<file path="src/rtl/wb_pipe_reg_pkg.sv">
// Shared constants and slot-control helpers for the MEM->WB pipeline register.
package wb_pipe_reg_pkg;

  localparam int DEF_DATA_W = 32;
  localparam int DEF_REG_AW = 5;

  localparam logic [31:0] ZERO_WORD     = 32'h0;
  localparam logic [4:0]  NOP_REG_ADDR  = 5'd0;
  localparam logic        WRITE_ENABLE  = 1'b1;
  localparam logic        WRITE_DISABLE = 1'b0;

  typedef enum logic [1:0] {
    SLOT_HOLD  = 2'd0,
    SLOT_LOAD  = 2'd1,
    SLOT_CLEAR = 2'd2
  } slot_op_t;

  // A stalled MEM stage feeds a bubble into the youngest slot only; older slots keep draining.
  function automatic slot_op_t slot_op(input logic first, input logic flush,
                                       input logic stall_dn, input logic stall_up);
    if (flush)
      return SLOT_CLEAR;
    else if (stall_dn)
      return SLOT_HOLD;
    else if (stall_up && first)
      return SLOT_CLEAR;
    else
      return SLOT_LOAD;
  endfunction

endpackage

</file>
<file path="src/rtl/wb_pipe_reg_if.sv">
// MEM->WB bus: write-back request in, registered write-back out, forwarding query.
interface wb_pipe_reg_if #(
  parameter int DATA_W = 32,
  parameter int REG_AW = 5
);

  logic              flush;
  logic              stall_up;
  logic              stall_dn;

  logic              in_valid;
  logic [REG_AW-1:0] in_wd;
  logic [DATA_W-1:0] in_wdata;
  logic              in_wreg;
  logic              in_whilo;
  logic [DATA_W-1:0] in_hi;
  logic [DATA_W-1:0] in_lo;

  logic              wb_valid;
  logic [REG_AW-1:0] wb_wd;
  logic [DATA_W-1:0] wb_wdata;
  logic              wb_wreg;
  logic              wb_whilo;
  logic [DATA_W-1:0] wb_hi;
  logic [DATA_W-1:0] wb_lo;

  logic [REG_AW-1:0] q_raddr;
  logic              q_hit;
  logic [DATA_W-1:0] q_data;

  modport master (
    output flush, stall_up, stall_dn,
    output in_valid, in_wd, in_wdata, in_wreg, in_whilo, in_hi, in_lo,
    input  wb_valid, wb_wd, wb_wdata, wb_wreg, wb_whilo, wb_hi, wb_lo,
    output q_raddr,
    input  q_hit, q_data
  );

  modport slave (
    input  flush, stall_up, stall_dn,
    input  in_valid, in_wd, in_wdata, in_wreg, in_whilo, in_hi, in_lo,
    output wb_valid, wb_wd, wb_wdata, wb_wreg, wb_whilo, wb_hi, wb_lo,
    input  q_raddr,
    output q_hit, q_data
  );

endinterface

</file>
<file path="src/rtl/wb_pipe_slot.sv">
// One write-back slot: loads, holds or clears its full payload on each rising edge.
module wb_pipe_slot
  import wb_pipe_reg_pkg::*;
#(
  parameter int DATA_W = DEF_DATA_W,
  parameter int REG_AW = DEF_REG_AW
) (
  input  logic              clk,
  input  logic              rst,
  input  slot_op_t          op,
  input  logic              load_valid,
  input  logic [REG_AW-1:0] load_wd,
  input  logic [DATA_W-1:0] load_wdata,
  input  logic              load_wreg,
  input  logic              load_whilo,
  input  logic [DATA_W-1:0] load_hi,
  input  logic [DATA_W-1:0] load_lo,
  output logic              valid,
  output logic [REG_AW-1:0] wd,
  output logic [DATA_W-1:0] wdata,
  output logic              wreg,
  output logic              whilo,
  output logic [DATA_W-1:0] hi,
  output logic [DATA_W-1:0] lo
);

  always_ff @(posedge clk) begin
    if (rst || op == SLOT_CLEAR) begin
      valid <= 1'b0;
      wd    <= '0;
      wdata <= '0;
      wreg  <= 1'b0;
      whilo <= 1'b0;
      hi    <= '0;
      lo    <= '0;
    end else if (op == SLOT_LOAD) begin
      valid <= load_valid;
      wd    <= load_wd;
      wdata <= load_wdata;
      wreg  <= load_wreg;
      whilo <= load_whilo;
      hi    <= load_hi;
      lo    <= load_lo;
    end
  end

endmodule

</file>
<file path="src/rtl/wb_pipe_reg.sv">
// Parametrised MEM->WB pipeline register with stall, bubble, flush and GPR forwarding query.
module wb_pipe_reg
  import wb_pipe_reg_pkg::*;
#(
  parameter int DATA_W = DEF_DATA_W,
  parameter int REG_AW = DEF_REG_AW,
  parameter int STAGES = 1
) (
  input logic          clk,
  input logic          rst,
  wb_pipe_reg_if.slave bus
);

  logic              src_valid [STAGES];
  logic [REG_AW-1:0] src_wd    [STAGES];
  logic [DATA_W-1:0] src_wdata [STAGES];
  logic              src_wreg  [STAGES];
  logic              src_whilo [STAGES];
  logic [DATA_W-1:0] src_hi    [STAGES];
  logic [DATA_W-1:0] src_lo    [STAGES];

  logic              s_valid [STAGES];
  logic [REG_AW-1:0] s_wd    [STAGES];
  logic [DATA_W-1:0] s_wdata [STAGES];
  logic              s_wreg  [STAGES];
  logic              s_whilo [STAGES];
  logic [DATA_W-1:0] s_hi    [STAGES];
  logic [DATA_W-1:0] s_lo    [STAGES];

  logic              hit;
  logic [DATA_W-1:0] hit_data;

  // An invalid MEM result enters as a clean bubble so no stale enables or data leak downstream.
  always_comb begin
    src_valid[0] = bus.in_valid;
    src_wreg[0]  = (bus.in_valid && bus.in_wreg == WRITE_ENABLE) ? WRITE_ENABLE : WRITE_DISABLE;
    src_whilo[0] = (bus.in_valid && bus.in_whilo == WRITE_ENABLE) ? WRITE_ENABLE : WRITE_DISABLE;
    src_wd[0]    = bus.in_valid ? bus.in_wd    : REG_AW'(NOP_REG_ADDR);
    src_wdata[0] = bus.in_valid ? bus.in_wdata : DATA_W'(ZERO_WORD);
    src_hi[0]    = bus.in_valid ? bus.in_hi    : DATA_W'(ZERO_WORD);
    src_lo[0]    = bus.in_valid ? bus.in_lo    : DATA_W'(ZERO_WORD);
    for (int i = 1; i < STAGES; i++) begin
      src_valid[i] = s_valid[i-1];
      src_wd[i]    = s_wd[i-1];
      src_wdata[i] = s_wdata[i-1];
      src_wreg[i]  = s_wreg[i-1];
      src_whilo[i] = s_whilo[i-1];
      src_hi[i]    = s_hi[i-1];
      src_lo[i]    = s_lo[i-1];
    end
  end

  for (genvar i = 0; i < STAGES; i++) begin : g_slot
    wb_pipe_slot #(
      .DATA_W(DATA_W),
      .REG_AW(REG_AW)
    ) u_slot (
      .clk        (clk),
      .rst        (rst),
      .op         (slot_op(i == 0, bus.flush, bus.stall_dn, bus.stall_up)),
      .load_valid (src_valid[i]),
      .load_wd    (src_wd[i]),
      .load_wdata (src_wdata[i]),
      .load_wreg  (src_wreg[i]),
      .load_whilo (src_whilo[i]),
      .load_hi    (src_hi[i]),
      .load_lo    (src_lo[i]),
      .valid      (s_valid[i]),
      .wd         (s_wd[i]),
      .wdata      (s_wdata[i]),
      .wreg       (s_wreg[i]),
      .whilo      (s_whilo[i]),
      .hi         (s_hi[i]),
      .lo         (s_lo[i])
    );
  end

  // Scan oldest to youngest so the youngest matching slot has the final say.
  always_comb begin
    hit      = 1'b0;
    hit_data = '0;
    for (int i = STAGES - 1; i >= 0; i--) begin
      if (s_valid[i] && s_wreg[i] && s_wd[i] == bus.q_raddr &&
          bus.q_raddr != REG_AW'(NOP_REG_ADDR)) begin
        hit      = 1'b1;
        hit_data = s_wdata[i];
      end
    end
  end

  assign bus.q_hit    = hit;
  assign bus.q_data   = hit_data;

  assign bus.wb_valid = s_valid[STAGES-1];
  assign bus.wb_wd    = s_wd[STAGES-1];
  assign bus.wb_wdata = s_wdata[STAGES-1];
  assign bus.wb_wreg  = s_wreg[STAGES-1];
  assign bus.wb_whilo = s_whilo[STAGES-1];
  assign bus.wb_hi    = s_hi[STAGES-1];
  assign bus.wb_lo    = s_lo[STAGES-1];

endmodule

</file>
<file path="src/flat_wrapper.sv">
// flat-port wrapper written by rule: the top's interface ports become plain ports
module wb_pipe_reg_flat import wb_pipe_reg_pkg::*;
#(
  parameter int DATA_W = DEF_DATA_W,
  parameter int REG_AW = DEF_REG_AW,
  parameter int STAGES = 1
)
  (clk, rst, bus_flush, bus_stall_up, bus_stall_dn, bus_in_valid, bus_in_wd, bus_in_wdata, bus_in_wreg, bus_in_whilo, bus_in_hi, bus_in_lo, bus_wb_valid, bus_wb_wd, bus_wb_wdata, bus_wb_wreg, bus_wb_whilo, bus_wb_hi, bus_wb_lo, bus_q_raddr, bus_q_hit, bus_q_data);
  wb_pipe_reg_if #(.DATA_W(DATA_W), .REG_AW(REG_AW)) bus_i ();
  input logic clk;
  input logic rst;
  input wire logic [$bits(bus_i.flush)-1:0] bus_flush;
  input wire logic [$bits(bus_i.stall_up)-1:0] bus_stall_up;
  input wire logic [$bits(bus_i.stall_dn)-1:0] bus_stall_dn;
  input wire logic [$bits(bus_i.in_valid)-1:0] bus_in_valid;
  input wire logic [$bits(bus_i.in_wd)-1:0] bus_in_wd;
  input wire logic [$bits(bus_i.in_wdata)-1:0] bus_in_wdata;
  input wire logic [$bits(bus_i.in_wreg)-1:0] bus_in_wreg;
  input wire logic [$bits(bus_i.in_whilo)-1:0] bus_in_whilo;
  input wire logic [$bits(bus_i.in_hi)-1:0] bus_in_hi;
  input wire logic [$bits(bus_i.in_lo)-1:0] bus_in_lo;
  output wire logic [$bits(bus_i.wb_valid)-1:0] bus_wb_valid;
  output wire logic [$bits(bus_i.wb_wd)-1:0] bus_wb_wd;
  output wire logic [$bits(bus_i.wb_wdata)-1:0] bus_wb_wdata;
  output wire logic [$bits(bus_i.wb_wreg)-1:0] bus_wb_wreg;
  output wire logic [$bits(bus_i.wb_whilo)-1:0] bus_wb_whilo;
  output wire logic [$bits(bus_i.wb_hi)-1:0] bus_wb_hi;
  output wire logic [$bits(bus_i.wb_lo)-1:0] bus_wb_lo;
  input wire logic [$bits(bus_i.q_raddr)-1:0] bus_q_raddr;
  output wire logic [$bits(bus_i.q_hit)-1:0] bus_q_hit;
  output wire logic [$bits(bus_i.q_data)-1:0] bus_q_data;
  assign bus_i.flush = bus_flush;
  assign bus_i.stall_up = bus_stall_up;
  assign bus_i.stall_dn = bus_stall_dn;
  assign bus_i.in_valid = bus_in_valid;
  assign bus_i.in_wd = bus_in_wd;
  assign bus_i.in_wdata = bus_in_wdata;
  assign bus_i.in_wreg = bus_in_wreg;
  assign bus_i.in_whilo = bus_in_whilo;
  assign bus_i.in_hi = bus_in_hi;
  assign bus_i.in_lo = bus_in_lo;
  assign bus_wb_valid = bus_i.wb_valid;
  assign bus_wb_wd = bus_i.wb_wd;
  assign bus_wb_wdata = bus_i.wb_wdata;
  assign bus_wb_wreg = bus_i.wb_wreg;
  assign bus_wb_whilo = bus_i.wb_whilo;
  assign bus_wb_hi = bus_i.wb_hi;
  assign bus_wb_lo = bus_i.wb_lo;
  assign bus_i.q_raddr = bus_q_raddr;
  assign bus_q_hit = bus_i.q_hit;
  assign bus_q_data = bus_i.q_data;
  wb_pipe_reg #(.DATA_W(DATA_W), .REG_AW(REG_AW), .STAGES(STAGES)) u_core (.clk(clk), .rst(rst), .bus(bus_i));
endmodule
</file>
<file path="config.mk">
export PLATFORM = ihp-sg13g2
export DESIGN_NAME = wb_pipe_reg_flat
export DESIGN_NICKNAME = d
export VERILOG_FILES = /design/src/rtl/wb_pipe_reg_pkg.sv /design/src/rtl/wb_pipe_reg_if.sv /design/src/rtl/wb_pipe_slot.sv /design/src/rtl/wb_pipe_reg.sv /design/src/flat_wrapper.sv
export SDC_FILE = /design/constraint.sdc
export NUM_CORES = 1
export LEC_CHECK = 0
export ABC_AREA = 1
export BUFFER_PORTS_ARGS = -buffer_cell sg13g2_buf_1
export CORE_ASPECT_RATIO = 2
export CORE_UTILIZATION = 47
export DETAILED_ROUTE_END_ITERATION = 16
export PLACE_DENSITY_LB_ADDON = 0.3
export SYNTH_ARGS = -nofsm -noshare
export SYNTH_HDL_FRONTEND = slang
export SYNTH_SLANG_ARGS = --single-unit
</file>
<file path="constraint.sdc">
create_clock -name clk -period 1 [get_ports clk]
set_input_delay 0.1 -clock clk [delete_from_list [all_inputs] [get_ports clk]]
set_output_delay 0.1 -clock clk [all_outputs]
set_load 0.005 [all_outputs]
</file>
<file path="ihp-sg13g2_excerpts/config.mk">
# Excerpt of ihp-sg13g2/config.mk
# A value set with ?= is a default, which the design's own settings replace.
export DONT_USE_CELLS += \
sg13g2_lgcp_1 \
sg13g2_sighold \
sg13g2_slgcp_1 \
sg13g2_dfrbp_2
export CORE_MARGIN ?= 17.5
export PLACE_DENSITY ?= 0.65
export MIN_ROUTING_LAYER    ?= Metal2
export MAX_ROUTING_LAYER    ?= Metal5
</file>
<file path="ihp-sg13g2_excerpts/tech.lef">
# Excerpt of ihp-sg13g2/lef/sg13g2_tech.lef
LAYER Metal1
  TYPE ROUTING ;
  DIRECTION HORIZONTAL ;
  PITCH 0.42 ;
  WIDTH 0.16 ;
END Metal1
LAYER Metal2
  TYPE ROUTING ;
  DIRECTION VERTICAL ;
  PITCH 0.48 ;
  WIDTH 0.20 ;
END Metal2
LAYER Metal3
  TYPE ROUTING ;
  DIRECTION HORIZONTAL ;
  PITCH 0.42 ;
  WIDTH 0.20 ;
END Metal3
LAYER Metal4
  TYPE ROUTING ;
  DIRECTION VERTICAL ;
  PITCH 0.48 ;
  WIDTH 0.20 ;
END Metal4
LAYER Metal5
  TYPE ROUTING ;
  DIRECTION HORIZONTAL ;
  PITCH 0.42 ;
  WIDTH 0.20 ;
END Metal5
# Excerpt of ihp-sg13g2/lef/sg13g2_stdcell.lef
SITE CoreSite
  CLASS CORE ;
  SIZE 0.48 BY 3.78 ;
END CoreSite
</file>
<file path="ihp-sg13g2_excerpts/setRC.tcl">
# Excerpt of ihp-sg13g2/setRC.tcl
# kohm/um and pF/um, for estimates until the routed wires are extracted.
set_layer_rc -layer Metal2 -resistance 2.53519E-03 -capacitance 1.69121E-04
set_layer_rc -layer Metal3 -resistance 1.54329E-03 -capacitance 1.82832E-04
set_layer_rc -layer Metal4 -resistance 6.31424E-04 -capacitance 1.66454E-04
set_layer_rc -layer Metal5 -resistance 6.84051E-04 -capacitance 8.57431E-05
set_wire_rc -signal -resistance 2.07259E-03 -capacitance 1.73072E-04
set_wire_rc -clock -resistance 2.48603E-03 -capacitance 1.44812E-04
</file>
<file path="ihp-sg13g2_excerpts/cells.lib">
/* Parts of the Liberty data used for synthesis and timing (excerpt, values as in the source).
   Cells: for some kinds of gate, the type with the most total area after synthesis of run 1. It
   also covers part of the worst setup path after layout of run 1. Some of that path's arcs have
   their delay table, with only the index points near the path's slews and loads. The other tables
   are samples, cut to their first index points. Other cells, attributes and tables are omitted. */
/* ihp-sg13g2/lib/sg13g2_stdcell_typ_1p20V_25C.lib */
library (sg13g2_stdcell_typ_1p20V_25C) {
  delay_model : table_lookup;
  capacitive_load_unit (1,pf);
  leakage_power_unit : "1pW";
  time_unit : "1ns";
  voltage_unit : "1V";
  input_threshold_pct_fall : 50;
  input_threshold_pct_rise : 50;
  nom_temperature : 25;
  nom_voltage : 1.2;
  output_threshold_pct_fall : 50;
  output_threshold_pct_rise : 50;
  slew_lower_threshold_pct_fall : 20;
  slew_lower_threshold_pct_rise : 20;
  slew_upper_threshold_pct_fall : 80;
  slew_upper_threshold_pct_rise : 80;
  operating_conditions (sg13g2_stdcell_typ_1p20V_25C) {
    process : 1;
    temperature : 25;
    voltage : 1.2;
  }
  power_lut_template (POWER_7x7ds1) {
    variable_1 : input_transition_time;
    variable_2 : total_output_net_capacitance;
  }
  lu_table_template (TIMING_DELAY_7x7ds1) {
    variable_1 : input_net_transition;
    variable_2 : total_output_net_capacitance;
  }
  power_lut_template (passive_POWER_7x1ds1) {
    variable_1 : input_transition_time;
  }
  cell (sg13g2_a22oi_1) {
    area : 10.8486;
    cell_leakage_power : 138.865;
    pin (Y) {
      direction : "output";
      function : "!((A1*A2)+(B1*B2))";
      internal_power () {
        related_pin : "B2";
        rise_power (POWER_7x7ds1) {
          index_1 ("0.0186, 0.0966");
          index_2 ("0.001, 0.0234");
          values ( \
            "0.00281697, 0.00308297", \
            "0.0025287, 0.00283682" \
          );
        }
      }
    }
    pin (A1) {
      direction : "input";
      capacitance : 0.00310361;
    }
    pin (A2) {
      direction : "input";
      capacitance : 0.00309569;
    }
    pin (B1) {
      direction : "input";
      capacitance : 0.00303787;
    }
    pin (B2) {
      direction : "input";
      capacitance : 0.00301539;
    }
  }
  cell (sg13g2_buf_2) {
    area : 9.072;
    cell_leakage_power : 181.545;
    pin (X) {
      direction : "output";
      function : "A";
    }
    pin (A) {
      direction : "input";
      capacitance : 0.00261926;
    }
  }
  cell (sg13g2_buf_8) {
    area : 23.5872;
    pin (X) {
      direction : "output";
      function : "A";
      timing () {
        related_pin : "A";
        timing_sense : positive_unate;
        timing_type : combinational;
        cell_fall (TIMING_DELAY_7x7ds1) {
          index_1 ("0.0186, 0.0966, 0.174");
          index_2 ("0.001, 0.1872, 0.312");
          values ( \
            "0.0630408, 0.128584, 0.164302", \
            "0.100198, 0.166951, 0.202729", \
            "0.124937, 0.193854, 0.229647" \
          );
        }
      }
    }
    pin (A) {
      direction : "input";
      capacitance : 0.00856578;
    }
  }
  cell (sg13g2_dfrbpq_1) {
    area : 48.9888;
    cell_leakage_power : 510.516;
    pin (Q) {
      direction : "output";
      function : "IQ";
    }
    pin (CLK) {
      direction : "input";
      capacitance : 0.00276968;
      internal_power () {
        rise_power (passive_POWER_7x1ds1) {
          index_1 ("0.0186, 0.0966, 0.174");
          values ( \
            "0.0110468, 0.0106605, 0.0106869" \
          );
        }
      }
    }
    pin (D) {
      direction : "input";
      capacitance : 0.00141962;
    }
    pin (RESET_B) {
      direction : "input";
      capacitance : 0.00508666;
    }
    ff (IQ,IQN) {
      clear : "RESET_B'";
      clocked_on : "CLK";
      next_state : "D";
    }
  }
  cell (sg13g2_dfrbpq_2) {
    area : 50.8032;
    pin (Q) {
      direction : "output";
      function : "IQ";
      timing () {
        related_pin : "CLK";
        timing_sense : non_unate;
        timing_type : rising_edge;
        cell_rise (TIMING_DELAY_7x7ds1) {
          index_1 ("0.0186, 0.0966");
          index_2 ("0.001, 0.0468, 0.078");
          values ( \
            "0.167479, 0.239245, 0.282804", \
            "0.205028, 0.276785, 0.320311" \
          );
        }
      }
    }
    pin (CLK) {
      direction : "input";
      capacitance : 0.00277906;
    }
    pin (D) {
      direction : "input";
      capacitance : 0.00142328;
    }
    pin (RESET_B) {
      direction : "input";
      capacitance : 0.00513072;
    }
    ff (IQ,IQN) {
      clear : "RESET_B'";
      clocked_on : "CLK";
      next_state : "D";
    }
  }
  cell (sg13g2_inv_1) {
    area : 5.4432;
    cell_leakage_power : 63.0032;
    pin (Y) {
      direction : "output";
      function : "!(A)";
    }
    pin (A) {
      direction : "input";
      capacitance : 0.00286745;
    }
  }
  cell (sg13g2_nand2b_1) {
    area : 9.072;
    pin (Y) {
      direction : "output";
      function : "!(!A_N*B)";
      timing () {
        related_pin : "A_N";
        timing_sense : positive_unate;
        timing_type : combinational;
        cell_rise (TIMING_DELAY_7x7ds1) {
          index_1 ("0.0186, 0.0966");
          index_2 ("0.001, 0.0234");
          values ( \
            "0.0520899, 0.117563", \
            "0.0854411, 0.151485" \
          );
        }
      }
    }
    pin (A_N) {
      direction : "input";
      capacitance : 0.00224218;
    }
    pin (B) {
      direction : "input";
      capacitance : 0.00302537;
    }
  }
  cell (sg13g2_nand3_1) {
    area : 9.072;
    pin (Y) {
      direction : "output";
      function : "!(A*B*C)";
      timing () {
        related_pin : "A";
        timing_sense : negative_unate;
        timing_type : combinational;
        cell_fall (TIMING_DELAY_7x7ds1) {
          index_1 ("0.0186, 0.0966, 0.174");
          index_2 ("0.001, 0.0234, 0.039");
          values ( \
            "0.0439296, 0.180243, 0.273306", \
            "0.0694206, 0.217081, 0.310674", \
            "0.0856332, 0.252329, 0.347774" \
          );
        }
      }
    }
    pin (A) {
      direction : "input";
      capacitance : 0.00287977;
    }
    pin (B) {
      direction : "input";
      capacitance : 0.00300949;
    }
    pin (C) {
      direction : "input";
      capacitance : 0.00297917;
    }
  }
  cell (sg13g2_nor2_1) {
    area : 7.2576;
    cell_leakage_power : 82.9235;
    pin (Y) {
      direction : "output";
      function : "!(A+B)";
    }
    pin (A) {
      direction : "input";
      capacitance : 0.00304068;
    }
    pin (B) {
      direction : "input";
      capacitance : 0.00291906;
    }
  }
  cell (sg13g2_nor3_1) {
    area : 9.072;
    pin (Y) {
      direction : "output";
      function : "!(A+B+C)";
      timing () {
        related_pin : "C";
        timing_sense : negative_unate;
        timing_type : combinational;
        cell_rise (TIMING_DELAY_7x7ds1) {
          index_1 ("0.0186, 0.0966, 0.174");
          index_2 ("0.001, 0.0234");
          values ( \
            "0.05497, 0.255903", \
            "0.079928, 0.28532", \
            "0.0963977, 0.315647" \
          );
        }
      }
    }
    pin (A) {
      direction : "input";
      capacitance : 0.00301098;
    }
    pin (B) {
      direction : "input";
      capacitance : 0.00302226;
    }
    pin (C) {
      direction : "input";
      capacitance : 0.00289876;
    }
  }
}
</file>
# Cells and area after synthesis of run 1, for the excerpt's cell types
synth_cells_by_type:
  columns: ["cell", "n", "area_um2"]
  rows:
  - ["dfrbpq_1", 104, 5094.8]
  - ["a22oi_1", 103, 1117.4]
  - ["nor2_1", 110, 798.3]
  - ["nor3_1", 32, 290.3]
  - ["inv_1", 41, 223.2]
  - ["buf_2", 22, 199.6]
  - ["buf_8", 7, 165.1]
  - ["nand3_1", 2, 18.1]
  - ["nand2b_1", 1, 9.1]
  - ["other types (8)", 34, 297.6]
  - ["total", 456, 8213.5]

# Worst setup path after layout of run 1, arc by arc
# Loads are pin plus wire capacitance. Wire resistance can move a delay away from a plain table lookup.
layout_launch:
  kind: "reg2out"
  launch_clock_arrival_ns: 0.2914
layout_path_arcs:
  columns: ["cell", "arc", "edges", "input_wire_delay_ns", "in_slew_ns", "fanout", "output_load_pF", "cell_delay_ns"]
  rows:
  - ["dfrbpq_2", "CLK->Q", "rise->rise", 0.0000, 0.0293, 4, 0.0229, 0.2068]
  - ["nand2b_1", "A_N->Y", "rise->rise", 0.0003, 0.0583, 1, 0.0126, 0.1032]
  - ["nand2_2", "A->Y", "rise->fall", 0.0002, 0.0666, 1, 0.0096, 0.0619]
  - ["nor2_2", "B->Y", "fall->rise", 0.0001, 0.0472, 1, 0.0064, 0.0560]
  - ["nand3_1", "A->Y", "rise->fall", 0.0001, 0.0489, 2, 0.0128, 0.1281]
  - ["buf_8", "A->X", "fall->fall", 0.0001, 0.1274, 8, 0.0711, 0.1346]
  - ["buf_8", "A->X", "fall->fall", 0.0007, 0.0441, 8, 0.0714, 0.0993]
  - ["nor3_1", "C->Y", "fall->rise", 0.0018, 0.0419, 1, 0.0076, 0.1222]
  - ["buf_1", "A->X", "rise->rise", 0.0001, 0.1310, 1, 0.0077, 0.1122]
layout_capture:
  arrival_ns: 1.3193
  required_time_ns: 0.9000
  slack_ns: -0.4193

==> flow_metrics.env, run 1 <==
export IMPL_run_status="complete, but fails checks"
export IMPL_violations="negative hold slack, max-fanout violations, negative setup slack"
export IMPL_synth_cell_types=17
export IMPL_crit_path_cell_trace="nand2b_1, nand2_2, nor2_2, nand3_1, buf_8, buf_8, nor3_1, buf_1"
export IMPL_nets=1078
export IMPL_multi_input_area_um2=2630
export IMPL_start_util=0.476
export IMPL_viasPerCell=5.84
export IMPL_drc=0
export IMPL_drtPass1Iterations=4
export IMPL_layout_drive_gt1_share=0.135
export IMPL_wl_per_cell_um=30.4
export IMPL_max_slew_margin_rel=0.918
export IMPL_max_stage_delay_ns=0.21
export IMPL_wl_um=29400
export IMPL_worst_pin_slew_ns=0.207
export IMPL_core_area_um2=17200
export IMPL_post_place_ws_ns=-0.0507
export IMPL_areaGrowthSynthToFinish_pct=70.4
export IMPL_diodes=0
export IMPL_yosysSeqAreaShare=0.620
export IMPL_cts_root_buf="buf_8"
export IMPL_die_area_um2=28500
export IMPL_critPathArrivalTime_ns=1.32
export IMPL_synth_top_area_frac=0.620
export IMPL_clkSinkCount=104
export IMPL_yosysTopAreaCell="dfrbpq_1"
export IMPL_seq_area_um2=5100
export IMPL_grt_pass1_wl_um=39300
export IMPL_postRouteAntennaNets=0
export IMPL_grt_overflow_total=0
export IMPL_cts_max_level=4
export IMPL_yosys_top_cells_area="dfrbpq_1 62%, a22oi_1 14%, nor2_1 9.7%"
export IMPL_antenna_found_initial=0
export IMPL_rsz0062_at_grt="yes"
export IMPL_placed_cells=861
export IMPL_synth_seq_cells=104
export IMPL_cts_buffers=17
export IMPL_hold_class="in2reg"
export IMPL_grt_max_degree=17
export IMPL_die_h_um=222
export IMPL_cp_end_kind="primary output"
export IMPL_gp_congestion=0.587
export IMPL_synth_warning_count=1
export IMPL_power_density_nw_per_um2=712
export IMPL_hold_end="u_core.g_slot[0].u_slot.hi[18]$_SDFFE_PP0P_"
export IMPL_min_from="bus_in_hi[18]"
export IMPL_clk_pin_slew_ns=0.03
export IMPL_ctsLongestPathBuffers=2
export IMPL_clock_skew_ns=0
export IMPL_r2r_end="u_core.g_slot[0].u_slot.wd[0]$_SDFFE_PP0P_"
export IMPL_critPathKind="reg2out"
export IMPL_holdPathStages=3
export IMPL_grtUsageTotal=0.126
export IMPL_insertion_delay_ns=0.29
export IMPL_nWellTaps=0
export IMPL_finalWorstSetupSlack_ns=-0.419
export IMPL_hold_violations=2
export IMPL_worst_ep_required_time_ns=0.90
export IMPL_drv_fanout=1
export IMPL_cpMaxStageDelayCell="dfrbpq_2"
export IMPL_syn_inst=456
export IMPL_hold_slack_ns=-0.000748
export IMPL_dp_hpwl_um=18600
export IMPL_fin_crit_ns=1.42
export IMPL_drt_iter0_drc=512
export IMPL_setup_viol=33
export IMPL_leakagePower_nw=341
export IMPL_avgSynthCellArea_um2=18.0
export IMPL_r2r_start="u_core.g_slot[0].u_slot.wd[0]$_SDFFE_PP0P_"
export IMPL_vias=5668
export IMPL_cpMostUsedCell="buf_8"
export IMPL_io_pins=251
export IMPL_first_global_vias=5261
export IMPL_netlist_area_um2=8220
export IMPL_portBuffers=250
export IMPL_r2r_slack_ns=0.35
export IMPL_cts_tree="done"
export IMPL_worstPathMaxFanout=8
export IMPL_slew_viol_final=0
export IMPL_reg2reg_depth=3
export IMPL_die_w_um=129
export IMPL_peakVddDrop_mv=8.33
export IMPL_timing_final_crit_share=1.42
export IMPL_fillCellCount=569
export IMPL_postSynth_topFlopCell="dfrbpq_1"
export IMPL_cp_start_kind="flop"
export IMPL_num_rows=49
export IMPL_fin_cells=970
export IMPL_maxCapViolCount=0
export IMPL_clock_fmax_mhz=705
==> stage by stage <==
step / total power [W] / hold slack (ns) / instance area, µm² / TNS (ns) / util
floorplan: 0.00590 / 0.223 / 8960 / 0 / -
global placement: 0.00612 / 0.285 / 11500 / 0 / 0.666
detailed placement: 0.00613 / 0.288 / 11500 / -0.397 / 0.666
CTS: 0.00992 / 0.000399 / 13600 / -9.56 / 0.788
global route: 0.0102 / 0.00360 / 14000 / -14.88 / 0.812
finish: 0.00998 / -0.000748 / 14000 / -11.59 / 0.812
==> worst max-delay path by stage <==
stage,startpoint,endpoint,slack [ns]
finish,u_core.g_slot[0].u_slot.wd[4]$_SDFFE_PP0P_,bus_q_data[20],-0.42
global route,u_core.g_slot[0].u_slot.wd[0]$_SDFFE_PP0P_,bus_q_data[20],-0.53
CTS,u_core.g_slot[0].u_slot.wd[4]$_SDFFE_PP0P_,bus_q_data[15],-0.32
detailed placement,u_core.g_slot[0].u_slot.wd[1]$_SDFFE_PP0P_,bus_q_data[0],-0.05
global placement,u_core.g_slot[0].u_slot.wd[1]$_SDFFE_PP0P_,bus_q_data[10],0.004
floorplan,u_core.g_slot[0].u_slot.wd[2]$_SDFFE_PP0P_,bus_q_data[19],0.15
==> layout make-up <==
class | count | area share
flip-flops and latches | 104 | 0.364
repair buffers | 429 | 0.322
multi-input cells | 267 | 0.187
tie cells | 104 | 0.0539
clock buffers | 17 | 0.0535
inverters | 41 | 0.0162
clock inverters | 8 | 0.00311
==> sequential cells by signal, indices dropped and copies added, names as in the netlist <==
signal,count
u_core.g_slot.u_slot.whilo,1
u_core.g_slot.u_slot.wreg,1
u_core.g_slot.u_slot.lo,32
u_core.g_slot.u_slot.hi,32
u_core.g_slot.u_slot.wdata,32
u_core.g_slot.u_slot.valid,1
u_core.g_slot.u_slot.wd,5
==> power by group <==
part           internal, W  switching (W)
clock              0.00242        0.00122
combinational     0.000361       0.000300
sequential         0.00566      0.0000114
total              0.00844        0.00154
==> routing by layer <==
| metal | GRT usage | vias up | wire length [µm] |
|---|---|---|---|
| Metal1 | - | 2564 | - |
| Metal4 | 0.0158 | 2 | 3010 |
| Metal5 | 0 | - | 8 |
| Metal3 | 0.168 | 400 | 11400 |
| Metal2 | 0.342 | 2702 | 15000 |
==> critical path, delay by kind of cell, from the launching register on <==
family / cells / cell delay (ns)
simple gates: 5 / 0.47
buf+inv: 3 / 0.34
flops: 1 / 0.21
==> Yosys cell counts (all sizes together) (2+ instances only) <==
cell type  number
a21oi           2
a22oi         103
buf            43
dfrbpq        104
inv            41
nand2          14
nand3           2
nor2          110
nor2b           2
nor3           32
==> cell families (layout without fill, tap and decap cells) <==
logic type	after synthesis	in the layout	synth area share
flip-flops	104	104	0.620
buffers and inverters	84	495	0.0886
AND/OR/NAND/NOR	161	161	0.151
other	1	104	0.000884
AO/OA/AOI/OAI	106	106	0.139
==> cells in the final DEF, fill, tap and decap left out, drive strengths merged <==
| cell type | instances |
|---|---|
| a22oi | 103 |
| nor3 | 32 |
| dfrbpq | 104 |
| dlygate4sd3 | 82 |
| buf | 364 |
| inv | 49 |
| nand2b | 1 |
| nor2b | 2 |
| a21oi | 2 |
| nand3 | 2 |
| tiehi | 104 |
| nand2 | 14 |
| o21ai | 1 |
| nor2 | 110 |
==> what timing repair did <==
action	in CTS	in global routing
endpoints found under the hold margin	76	6
hold buffers	76	6
setup endpoints to repair	33	33
cloned	0	0
pin swaps	1	5
setup buffers	2	0
resized for setup	10	64
(Power assumes the default switching activity.)
==> run 2, diff against run 1 <==
--- a/config.mk
+++ b/config.mk
@@ -7,9 +7,9 @@
 export LEC_CHECK = 0
 export ABC_AREA = 1
 export BUFFER_PORTS_ARGS = -buffer_cell sg13g2_buf_1
-export CORE_ASPECT_RATIO = 2
 export CORE_UTILIZATION = 47
 export DETAILED_ROUTE_END_ITERATION = 16
+export MAX_ROUTING_LAYER = Metal4
 export PLACE_DENSITY_LB_ADDON = 0.3
 export SYNTH_ARGS = -nofsm -noshare
 export SYNTH_HDL_FRONTEND = slang
==> run 2 against run 1 <==
Against the previous run: critical endpoint is now bus_q_data[2]; routed wire length decreased by 2.1%; largest power group unchanged; non-clock buffer count is 23 higher; clock power down 37%; critical path depth up 1; the run ends with max-fanout violations, negative setup slack unresolved.
==> flow_metrics.env, run 2 (same netlist as run 1, synthesis figures left out) <==
export IMPL_cpMostUsedCell="buf_2"
export IMPL_nWellTaps=0
export IMPL_worst_pin_slew_ns=0.187
export IMPL_wl_metal4_um=2500
export IMPL_internal_power_w=0.00728
export IMPL_drc=0
export IMPL_max_stage_delay_ns=0.20
export IMPL_cts_buffers=17
export IMPL_combPwrFrac=0.080
export IMPL_finalWorstSetupSlack_ns=-0.418
export IMPL_run_status="complete, but fails checks"
export IMPL_vias=5518
export IMPL_nets=1101
export IMPL_seq_area_um2=5100
export IMPL_worstPathMaxFanout=6
export IMPL_cp_start_kind="flop"
export IMPL_drv_fanout=1
export IMPL_clkPwrFrac=0.264
export IMPL_hold_violations=0
export IMPL_switching_share=0.157
export IMPL_areaGrowthSynthToFinish_pct=71.9
export IMPL_clk_pin_slew_ns=0.04
export IMPL_diodes=0
export IMPL_hold_slack_ns=0.0990
export IMPL_grt_pass1_wl_um=41000
export IMPL_io_pins=251
export IMPL_insertion_delay_ns=0.33
export IMPL_clkSinkCount=104
export IMPL_clock_skew_ns=0
export IMPL_peakVddDrop_mv=23.4
export IMPL_rsz0062_at_grt="yes"
export IMPL_ctsLongestPathBuffers=2
export IMPL_placed_cells=848
export IMPL_hold_class="in2reg"
export IMPL_grtUsageTotal=0.181
export IMPL_clock_fmax_mhz=705
export IMPL_wl_metal3_um=10800
export IMPL_viasPerCell=5.56
export IMPL_layout_drive_gt1_share=0.139
export IMPL_setup_viol=33
export IMPL_layout_commonest_cell="buf_1"
export IMPL_fin_cells=993
export IMPL_crit_path_cell_trace="nand2b_1, nand2_1, nor2_1, nand3_1, buf_2, buf_16, buf_1, nor3_2, buf_2"
export IMPL_dp_hpwl_um=18500
export IMPL_fin_crit_ns=1.42
export IMPL_grt_overflow_total=0
export IMPL_postRouteAntennaNets=0
export IMPL_cts_root_buf="buf_4"
export IMPL_core_area_um2=16900
export IMPL_p_sw_w=0.00136
export IMPL_pwr_share_seq=0.656
export IMPL_drtPass1Iterations=5
export IMPL_die_area_um2=28000
export IMPL_portBuffers=250
export IMPL_antenna_found_initial=0
export IMPL_violations="max-fanout violations, negative setup slack"
export IMPL_wl_metal2_um=15500
export IMPL_worst_ep_required_time_ns=0.90
export IMPL_fillCellCount=574
export IMPL_critPathArrivalTime_ns=1.32
export IMPL_timing_final_crit_share=1.42
export IMPL_cts_max_level=4
export IMPL_cp_end_kind="primary output"
export IMPL_multi_input_area_um2=2630
export IMPL_gp_congestion=0.758
export IMPL_cpMaxStageDelayCell="dfrbpq_2"
export IMPL_die_h_um=167
export IMPL_final_cell_mix="269 x buf_1, 107 x nor2_1, 104 x tiehi"
export IMPL_max_slew_margin_rel=0.925
export IMPL_start_util=0.486
export IMPL_drt_iter0_drc=459
export IMPL_grt_max_degree=17
export IMPL_maxCapViolCount=0
export IMPL_slew_viol_final=0
export IMPL_leakagePower_nw=302
export IMPL_die_w_um=167
export IMPL_wl_per_cell_um=29.0
export IMPL_critPathKind="reg2out"
export IMPL_path_delay_family="simple AND/OR/NAND/NOR gates"
export IMPL_path_buf_inv=4
export IMPL_cts_tree="done"
export IMPL_power_density_nw_per_um2=611
export IMPL_largestRegisters="u_core.g_slot.u_slot.hi: 32 flops, u_core.g_slot.u_slot.lo: 32 flops, u_core.g_slot.u_slot.wdata: 32 flops"
export IMPL_wl_um=28800
export IMPL_first_global_vias=5342
export IMPL_num_rows=34
[run 2: routing by layer]
layer,GRT usage,vias up,share of wire
Metal5,-,-,0
Metal4,0.0150,0,0.087
Metal2,0.359,2606,0.54
Metal1,-,2608,-
Metal3,0.171,304,0.37
[run 2: repair_timing]
item                                   4_1_cts  5_1_grt
setup buffers                                4       13
gates resized for setup                     40       52
endpoints found under the hold margin      103        0
setup endpoints to repair                   33       33
hold buffers                               103        0
pin swaps                                    1       14
[run 2: metrics by stage]
| step | util | area [µm²] | worst slack, ns | setup TNS (ns) | power (W) |
|---|---|---|---|---|---|
| 2_1_floorplan | - | 8960 | 0.155 | 0 | 0.00590 |
| 6_report | 0.836 | 14100 | -0.418 | -13.07 | 0.00863 |
| 5_1_grt | 0.836 | 14100 | -0.498 | -15.55 | 0.00886 |
| 3_5_place_dp | 0.669 | 11300 | -0.0819 | -0.698 | 0.00611 |
| 3_3_place_gp | 0.669 | 11300 | -0.0165 | -0.120 | 0.00610 |
| 4_1_cts | 0.811 | 13700 | -0.393 | -12.35 | 0.00861 |
[run 2: final cells by class]
class / count / share of cell area
Clock buffer: 17 / 0.0277
Inverter: 41 / 0.0159
Tie cell: 104 / 0.0534
Sequential cell: 104 / 0.361
Multi-Input combinational cell: 267 / 0.186
Clock inverter: 8 / 0.00308
Timing Repair Buffer: 452 / 0.353
[run 2: final timing paths]
| check | endpoint | cells after the start | slack, ns | from |
|---|---|---|---|---|
| hold / removal | u_core.g_slot[0].u_slot.wd[0]$_SDFFE_PP0P_ | 5 | 0.1 | rst |
| hold reg to reg | u_core.g_slot[0].u_slot.hi[11]$_SDFFE_PP0P_ | 2 | 0.32 | u_core.g_slot[0].u_slot.hi[11]$_SDFFE_PP0P_ |
| setup / recovery | bus_q_data[2] | 9 | -0.42 | u_core.g_slot[0].u_slot.wd[4]$_SDFFE_PP0P_ |
| setup reg to reg | u_core.g_slot[0].u_slot.wd[0]$_SDFFE_PP0P_ | 3 | 0.34 | u_core.g_slot[0].u_slot.wd[0]$_SDFFE_PP0P_ |
[run 2: worst register-to-register path, stage by stage (launching register included)]
cell and delay, ns:
dfrbpq_1 0.19, buf_1 0.11, a22oi_1 0.12, nor2_1 0.11
[run 2: power groups by stage]
stage | sequential [W] | combinational, W | clock, W
2_1_floorplan | 0.00572 | 0.000177 | 0
3_3_place_gp | 0.00572 | 0.000374 | 0
3_5_place_dp | 0.00572 | 0.000383 | 0
4_1_cts | 0.00566 | 0.000638 | 0.00232
5_1_grt | 0.00566 | 0.000741 | 0.00246
6_report | 0.00566 | 0.000693 | 0.00228
